### src/rtl/switch_debounce_toggle.sv
// rtl/switch_debounce_toggle.sv - two-switch debouncer with release-toggle LED and AND LED
//
// Purpose: filters two raw push-switch levels. A new level is accepted only
// after it has been sampled for DEBOUNCE_LIMIT consecutive clocks. Switch 1
// also produces press/release pulses and a LED that toggles on each release.
// The second LED shows the registered AND of both debounced switches.
//
// Optional feature macro: SWITCH_SYNC_EN. When defined, a two-flop
// synchronizer sits in front of each sample flop, adding 2 clocks of latency.
//
// Ports:
//   i_Clk            - single clock, rising edge
//   i_Reset          - synchronous active-high reset
//   i_Switch_1/2     - raw bouncing switch levels (1 = pressed)
//   o_Switch_1/2_Clean - debounced levels (the stable bits themselves)
//   o_Switch_1_Rise  - one-clock pulse on debounced press of switch 1
//   o_Switch_1_Fall  - one-clock pulse on debounced release of switch 1
//   o_LED_1          - toggles on each debounced release of switch 1
//   o_LED_2          - registered AND of both debounced switches

module switch_debounce_toggle #(
  parameter int DEBOUNCE_LIMIT = 250000
) (
  input  logic i_Clk,
  input  logic i_Reset,
  input  logic i_Switch_1,
  input  logic i_Switch_2,
  output logic o_Switch_1_Clean,
  output logic o_Switch_2_Clean,
  output logic o_Switch_1_Rise,
  output logic o_Switch_1_Fall,
  output logic o_LED_1,
  output logic o_LED_2
);

  localparam int CW = (DEBOUNCE_LIMIT > 1) ? $clog2(DEBOUNCE_LIMIT) : 1;
  localparam logic [CW-1:0] CNT_MAX = CW'(DEBOUNCE_LIMIT - 1);

  // Index 0 is switch 1, index 1 is switch 2.
  logic [1:0] src_s;

`ifdef SWITCH_SYNC_EN
  logic [1:0] sync1_q;
  logic [1:0] sync2_q;

  always_ff @(posedge i_Clk) begin
    if (i_Reset) begin
      sync1_q <= 2'b00;
      sync2_q <= 2'b00;
    end else begin
      sync1_q <= {i_Switch_2, i_Switch_1};
      sync2_q <= sync1_q;
    end
  end

  assign src_s = sync2_q;
`else
  assign src_s = {i_Switch_2, i_Switch_1};
`endif

  logic [1:0]    sample_q, sample_d;
  logic [1:0]    stable_q, stable_d;
  logic [CW-1:0] cnt_q [2];
  logic [CW-1:0] cnt_d [2];
  logic          rise_q, rise_d;
  logic          fall_q, fall_d;
  logic          led1_q, led1_d;
  logic          led2_q, led2_d;

  always_comb begin
    sample_d = src_s;
    stable_d = stable_q;
    for (int i = 0; i < 2; i++) begin
      // Counter only runs while the sample disagrees with the stable level;
      // any agreement (a bounce back) discards the partial count.
      cnt_d[i] = '0;
      if (sample_q[i] != stable_q[i]) begin
        if (cnt_q[i] == CNT_MAX) begin
          stable_d[i] = sample_q[i];
        end else begin
          cnt_d[i] = cnt_q[i] + CW'(1);
        end
      end
    end
    // Edge pulses are decoded from the next stable value so they register
    // on the same edge that updates the stable bit.
    rise_d = ~stable_q[0] &  stable_d[0];
    fall_d =  stable_q[0] & ~stable_d[0];
    led1_d = led1_q ^ fall_d;
    led2_d = stable_q[0] & stable_q[1];
  end

  always_ff @(posedge i_Clk) begin
    if (i_Reset) begin
      sample_q <= 2'b00;
      stable_q <= 2'b00;
      cnt_q[0] <= '0;
      cnt_q[1] <= '0;
      rise_q   <= 1'b0;
      fall_q   <= 1'b0;
      led1_q   <= 1'b0;
      led2_q   <= 1'b0;
    end else begin
      sample_q <= sample_d;
      stable_q <= stable_d;
      cnt_q[0] <= cnt_d[0];
      cnt_q[1] <= cnt_d[1];
      rise_q   <= rise_d;
      fall_q   <= fall_d;
      led1_q   <= led1_d;
      led2_q   <= led2_d;
    end
  end

  assign o_Switch_1_Clean = stable_q[0];
  assign o_Switch_2_Clean = stable_q[1];
  assign o_Switch_1_Rise  = rise_q;
  assign o_Switch_1_Fall  = fall_q;
  assign o_LED_1          = led1_q;
  assign o_LED_2          = led2_q;

endmodule

### config.mk
export PLATFORM = asap7
export DESIGN_NAME = switch_debounce_toggle
export DESIGN_NICKNAME = d
export VERILOG_FILES = /design/src/rtl/switch_debounce_toggle.sv
export SDC_FILE = /design/constraint.sdc
export NUM_CORES = 1
export LEC_CHECK = 0
export BUFFER_PORTS_ARGS = -buffer_cell BUFx2_ASAP7_75t_R
export CORE_UTILIZATION = 55
export CORNER = TC
export CTS_CLUSTER_SIZE = 20
export DETAILED_ROUTE_END_ITERATION = 7
export PLACE_DENSITY_LB_ADDON = 0.25
export SKIP_LAST_GASP = 1
export SLEW_MARGIN = 30
export SYNTH_ARGS = -nofsm -noshare
export SYNTH_HDL_FRONTEND = slang
export SYNTH_SLANG_ARGS = --single-unit
### constraint.sdc
# times in ps, capacitances in fF
create_clock -name i_Clk -period 600 [get_ports i_Clk]
set_input_delay 60 -clock i_Clk [delete_from_list [all_inputs] [get_ports i_Clk]]
set_output_delay 60 -clock i_Clk [all_outputs]
set_load 1 [all_outputs]
== Word-level counts from Yosys, hierarchy flattened ==
Memories as Yosys holds them, arrays and structs flattened.
Index checks and enable logic that the tools add are counted.

* Word-level logic and storage cells: 34
* Output and inout bits: 6
* Memory bits (writable): 36
* Memories: 1
* Register bits after elaboration: 8
* Bits of input ports: 4

{| class="wikitable"
|+ Memories
! name !! words !! bits a word !! rd ports !! clocked after Yosys merged registers in !! wr ports !! RTL line !! text
|-
| cnt_q || 2 || 18 || 2 || 0 || 2 || 63 || <nowiki>logic [CW-1:0] cnt_q [2];</nowiki>
|}

* Add/subtract/negate cells: 2
* Equality and inequality tests: 4
* Muxes and demuxes: 11
* Bitwise logic cells: 8
* Reductions and logical operators: 1

{| class="wikitable"
|+ Operators by type and width
! kind !! number
|-
| $mux W18 || 6
|-
| $add A18 B1 Y18 const B || 2
|-
| $eq A18 B18 Y1 const B || 2
|-
| $mux W1 || 5
|-
| $and A1 B1 Y1 || 3
|-
| $ne A1 B1 Y1 || 2
|-
| $not A1 Y1 || 2
|-
| $or A1 B1 Y1 || 2
|-
| $reduce_and A2 Y1 || 1
|-
| $xor A1 B1 Y1 || 1
|}

== Depth between registers and ports, before layout ==
Gate-level depths: netlist of the first run.

* Word-level depth: 6
* Mapped depth: 6
* Mapped depth without buffers: 4

== Worst setup path before layout of the first run ==
Ideal clock, no wire load.

* Path type: flip-flop to flip-flop
* Start: mem cnt_q[0][18] (netlist name)
* End: mem cnt_q[0][26] (netlist name)
* Buffers on the path: 1
* Setup time: 16.9 ps
* Data required time: 583.1 ps
* Cell stages (with the launch flop): 6
* Path slack: 341.3 ps
* Arrival: 241.8 ps
* Clock period less this slack: 258.7 ps
* Cell sequence: DFFHQNx1 -> OR5x1 -> BUFx6f -> OR4x2 -> XOR2x2 -> AND2x2

{| class="wikitable"
|+ RTL lines
! what !! RTL line
|-
| start, declared || 63
|}

==> run metrics, run 1 <==
fin crit share=0.461; total grt overflow=0; Slew Viols, Final=0; FF+latch area=12.8 sq um; Worst Clk Skew=5.65 ps; sequential share of the synthesized area=0.427; Sink Count=44; All-Layer GR Usage=0.0615; die width=around 9.4 um; syn avg cell area=0.137 sq um; Yosys reg bits=44; cts repair resizes=0; Max-cap violations=0; cell area after layout=32.1 sq um; first-pass GRT wire length=approximately 710 um; Via Count=1888; final setup vio count=0; worst reg2reg setup slack=323 ps; Reg2Reg Launch Point=cnt_q[0][18]$_SDFF_PP0_; Post-Syn Instances=219; Pleak=27.1 nW; M2 Routed Length=between 150 and 200 um; outcome=finished, final reports clean; P per Cell Area=4120 mW/mm^2; vias in the first global route=1707; top-area cell type share of the netlist area=0.427; largest net degree at the start of global routing=16; min cycle time layout=277 ps; M3 Routed Length=slightly above 200 um; GPL Wtd Cong=0.530; Tot Pwr=0.132 mW; top post-synthesis cells by area=DFFHQNx1 43%, AND3x1 6.7%, NAND2x1 5.2%; CP Max Fanout=8; worst slew pin tran=71.9 ps; TritonCTS clock tree=done; R2R depth=4; synth-to-layout area growth=6.75%; Port Buffers=9; CTS max path bufs=2; router iterations before antenna repair=4; row cnt=27; Setup TNS Final=0 ps; hold path depth=2; final wirelength=424 um; Worst EP required=645 ps; antenna cell count=0; HP Start=i_Switch_1; final hold violations=0; post-synth cell types=26; max frequency=roughly 3600 MHz; Layout fillers=304; Ports=10; Max H-tree Level=2; Mapped Nets=223; Placeable Area=53.5 sq um; dpl cell area=31.4 sq um; Final #Nets=230; maximum VDD drop=0.00124 V; drt wl/cell=1.51 um; Reg clk slew, reported paths=42 ps; Hold Path Sink=sample_q[0]$_SDFF_PP0_; Rel. slew slack=0.775; root buffer cell=BUFx2; r2r endpoint=cnt_q[0][26]$_SDFF_PP0_; die area=88.2 sq um; hold buffer count at cts=0; Main synth FF type=DFFHQNx1; Cell Area, Synth=30.0 sq um; startpoint types=register; DR iter-0 viols=17; Setup Fix Bufs, Post-CTS=0; RSZ-0062 raised after global routing=false; Synth area leader=DFFHQNx1; Multi-input gate area=15.4 sq um; FFs w/ async S/R, synth=0; DRC=0; clock insertion delay at the later pin of the skew report=around 55 ps; Hold WC Path Type=input port to register; final core utilization=0.599; CP Class=register to register; CP arrival=321 ps; Die Y=9.39 um; number of routed nets with antenna violations=0; share of cells above drive strength 1=0.256; crit path capture type=register; synthesis warning total=1; Initial Util=0.561; vias per std cell=~6.7; worst hold slack=approximately 16 ps; WL M4=26 um; post-detail-place hpwl=309 um; clock buffers created by TritonCTS=5
## sequential cells by signal, summed over array words and instances, names as in the netlist
register         cells
o_Switch_1_Rise      1
sample_q             2
stable_q             2
o_LED_2              1
o_Switch_1_Fall      1
o_LED_1              1
cnt_q               36
## metrics by stage
stage / std cells / setup WS (ps)
floorplan: 219 / 341
global placement: 273 / 327
detailed placement: 273 / 325
CTS: 281 / 323
global route: 281 / 316
finish: 281 / 323
## cell usage in the layout (no fill, tap or decap)
cell,count
OAI21x1,13
NAND2x1,18
AO21x1,2
AO31x2,1
AND5x1,3
XNOR2x2,1
AND3x1,23
AND3x2,1
OR4x2,3
INVx3,1
BUFx2,14
OR4x1,12
NOR3x1,4
BUFx4f,1
AND2x2,11
XOR2x2,8
OA31x2,3
INVx1,21
OR2x2,4
NOR2x1,2
OR5x1,7
OA21x2,1
AND4x1,4
DFFHQNx1,44
INVx5,1
OA211x2,8
OR3x1,16
## logic make-up (layout without fill, tap and decap cells)
| logic type | count (synthesis) | count (layout) | share of synthesized area |
|---|---|---|---|
| AO/OA/AOI/OAI | 28 | 28 | 0.120 |
| buffers and inverters | 30 | 38 | 0.0592 |
| XOR/XNOR | 9 | 9 | 0.0481 |
| flip-flops | 44 | 44 | 0.427 |
| AND/OR/NAND/NOR | 108 | 108 | 0.345 |
## report_power, final
group	internal, mW	switching [mW]	total, mW
Sequential	0.0862	0.000551	0.0868
Clock	0.0133	0.0289	0.0422
Combinational	0.00142	0.00160	0.00303
Total	0.101	0.0310	0.132
## synthesized netlist by cell type (3+ instances only)
cell type / instances
OR3x1: 16
AND5x1: 3
OR5x1: 7
AND3x1: 23
NOR3x1: 4
OA31x2: 3
AND4x1: 4
OR4x2: 3
BUFx2: 3
OA211x2: 8
OR4x1: 12
XOR2x2: 8
AND2x2: 11
BUFx3: 4
OAI21x1: 13
OR2x2: 4
NAND2x1: 18
DFFHQNx1: 44
INVx1: 21
## final cells by class
class	count	area share
clock buffer	6	0.0150
clock inverter	2	0.00546
inverter	21	0.0286
multi-input combinational	145	0.481
sequential	44	0.400
tap	54	0.0491
timing repair buffer	9	0.0205
## worst max-delay path by stage
stage,from,endpoint,slack [ps],cells after the start
after detailed placement,cnt_q[0][0]$_SDFF_PP0_,cnt_q[0][10]$_SDFF_PP0_,325,4
after CTS,cnt_q[0][18]$_SDFF_PP0_,cnt_q[0][26]$_SDFF_PP0_,323,4
after global routing,cnt_q[0][18]$_SDFF_PP0_,cnt_q[0][26]$_SDFF_PP0_,316,4
final,cnt_q[0][18]$_SDFF_PP0_,cnt_q[0][26]$_SDFF_PP0_,323,4
after floorplan,cnt_q[0][18]$_SDFF_PP0_,cnt_q[0][26]$_SDFF_PP0_,341,5
after global placement,cnt_q[0][0]$_SDFF_PP0_,cnt_q[0][10]$_SDFF_PP0_,327,4
## worst max-delay path, cell delays in order, from the launching register on
cell      delay (ps)
DFFHQNx1          75
OR5x1             71
OR4x2             62
XOR2x2            38
AND2x2            19
## metal layers
layer  up-vias  share of wire  track usage
M7           -              0            0
M6           0              0            0
M5           0          0.021       0.0204
M4          11          0.061       0.0214
M3          71           0.49        0.122
M2        1014           0.43        0.135
M1         792              -            -
Note: power is estimated with default switching activity, not from simulation.
==> run 2, diff against run 1 <==
Settings changed: ABC_AREA from default to 1.
Clock period 600 ps to 270 ps, I/O delays scaled along.
==> run metrics, run 2 <==
slowest stage delay, CP=71 ps; CP Max Fanout=7; CTS max path bufs=2; most frequent cell after synthesis=DFFHQNx1; top-area cell type share of the netlist area=0.361; clock insertion delay at the later pin of the skew report=58 ps; fin crit share=0.956; DR iter-0 viols=43; Max-cap violations=0; antenna cell count=0; Final #Nets=around 300; share of cells above drive strength 1=0.306; Worst Clk Skew=roughly 7.5 ps; Setup TNS Final=0 ps; crit path capture type=register; Mapped Nets=276; Cell Area, Synth=35.5 sq um; CP Class=register to register; total grt overflow=0; dpl cell area=38.1 sq um; Rel. slew slack=0.832; largest net degree at the start of global routing=16; startpoint types=register; final setup vio count=0; CP arrival=301 ps; GPL Wtd Cong=roughly 0.55; Crit-path slowest cell=DFFHQNx1; final core utilization=0.639; Die Y=10.0 um; Non-Filler Instances=359; commonest cells after routing, fill and taps aside=44 x DFFHQNx1, 40 x INVx1, 35 x NOR2x1; Initial Util=0.568; worst slew pin tran=53.6 ps; pre-CTS setup slack=10.1 ps; DRC=0; row cnt=29; most used cell along the critical path=NAND2x2; Hold WC Path Type=input port to register; drt wl/cell=roughly 1.2 um; Ports=10; post-detail-place hpwl=between 300 and 400 um; Synth area leader=DFFHQNx1; max reg flops=36; clock buffers created by TritonCTS=5; Port Buffers=9; Main synth FF type=DFFHQNx1; router iterations before antenna repair=3; final hold violations=0; Pleak=35.1 nW; vias per std cell=approximately 5.6; cell area after layout=40.0 sq um; max frequency=between 3000 and 4000 MHz; commonest non-fill, non-tap cell in the layout=DFFHQNx1; maximum VDD drop=around 0.0033 V; TritonCTS clock tree=done; CP bufs+invs=2; Post-Syn Instances=272; top post-synthesis cells by area=DFFHQNx1 36%, NOR2x1 8.6%, NAND2x1 6.9%; synthesis warning total=1; All-Layer GR Usage=0.0609; final wirelength=about 450 um; root buffer cell=BUFx2; family with the most delay on the worst path=simple AND/OR/NAND/NOR gates; post-synth cell types=28; RSZ-0062 raised after global routing=false; vias in the first global route=between 1500 and 2000; outcome=finished, final reports clean; Via Count=2017; synth-to-layout area growth=12.6%; Reg clk slew, reported paths=46 ps; Worst EP required=313 ps; min cycle time layout=258 ps; Biggest register=cnt_q; Slew Viols, Final=0; worst hold slack=approximately 9.1 ps; Yosys reg bits=44; top post-synthesis cells by count=44 x DFFHQNx1, 40 x INVx1, 35 x NOR2x1, 28 x NAND2x1, 22 x AND2x2; Largest regs=cnt_q x36, sample_q x2, stable_q x2; P per Cell Area=9210 mW/mm^2; number of routed nets with antenna violations=0; syn avg cell area=0.131 sq um; die area=101 sq um; Placeable Area=62.6 sq um; sequential share of the synthesized area=0.361; Placed Cells incl. Taps=344; die width=10.0 um; Setup WS post-layout=roughly 12 ps; first-pass GRT wire length=797 um; Max H-tree Level=2; FFs w/ async S/R, synth=0; worst-path cell chain=NOR2x2 > NAND2x2 > INVx2 > NAND3x2 > NAND2x2 > BUFx3 > AOI21x1; Tot Pwr=0.368 mW; Sink Count=44
run 2: where the power goes:
group	switching [mW]	internal [mW]
Clock	0.0694	0.0946
Combinational	0.00651	0.00513
Sequential	0.000940	0.192
Total	0.0768	0.291
run 2: repair_timing:
item | in CTS | in global routing
hold endpoints to repair | 4 | 0
hold buffers | 6 | 0
setup buffers | 0 | 1
setup endpoints to repair | 0 | 1
resized for setup | 0 | 0
run 2: layer usage:
layer	up-vias	global-route usage	routed length, um
M7	-	0	0
M6	0	0	0
M5	0	0.0183	9
M4	10	0.0216	23
M3	34	0.125	227
M2	1073	0.130	188
M1	900	-	-
run 2: logic make-up after synthesis:
group / after synthesis / share of synthesized area
AOI/OAI and AO/OA: 30 / 0.0936
DFF: 44 / 0.361
and+or+nand+nor: 143 / 0.436
xor gates and xnor gates: 9 / 0.0411
buffers and inverters: 46 / 0.0681
run 2: worst paths after layout:
path	startpoint	endpoint	slack, ps	cells past startpoint
hold / removal	i_Reset	stable_q[0]$_SDFF_PP0_	9	4
setup / recovery	cnt_q[0][0]$_SDFF_PP0_	cnt_q[0][15]$_SDFF_PP0_	12	7
setup reg to reg	cnt_q[0][0]$_SDFF_PP0_	cnt_q[0][15]$_SDFF_PP0_	12	7
hold reg to reg	stable_q[0]$_SDFF_PP0_	stable_q[0]$_SDFF_PP0_	54	1
run 2: final cells by class:
type	count	area (sq um)
fillers	342	22.6
well taps	58	1.69
repair buffers	24	1.94
clock buffers	7	1.24
flip-flops and latches	44	12.8
clock inverters	1	0.102
inverters	43	1.92
multi-input cells	182	20.3
run 2: worst register-to-register path, stage by stage (launching register included):
cell,delay [ps]
DFFHQNx1,71
NOR2x2,26
NAND2x2,34
INVx2,18
NAND3x2,29
NAND2x2,14
BUFx3,33
AOI21x1,20
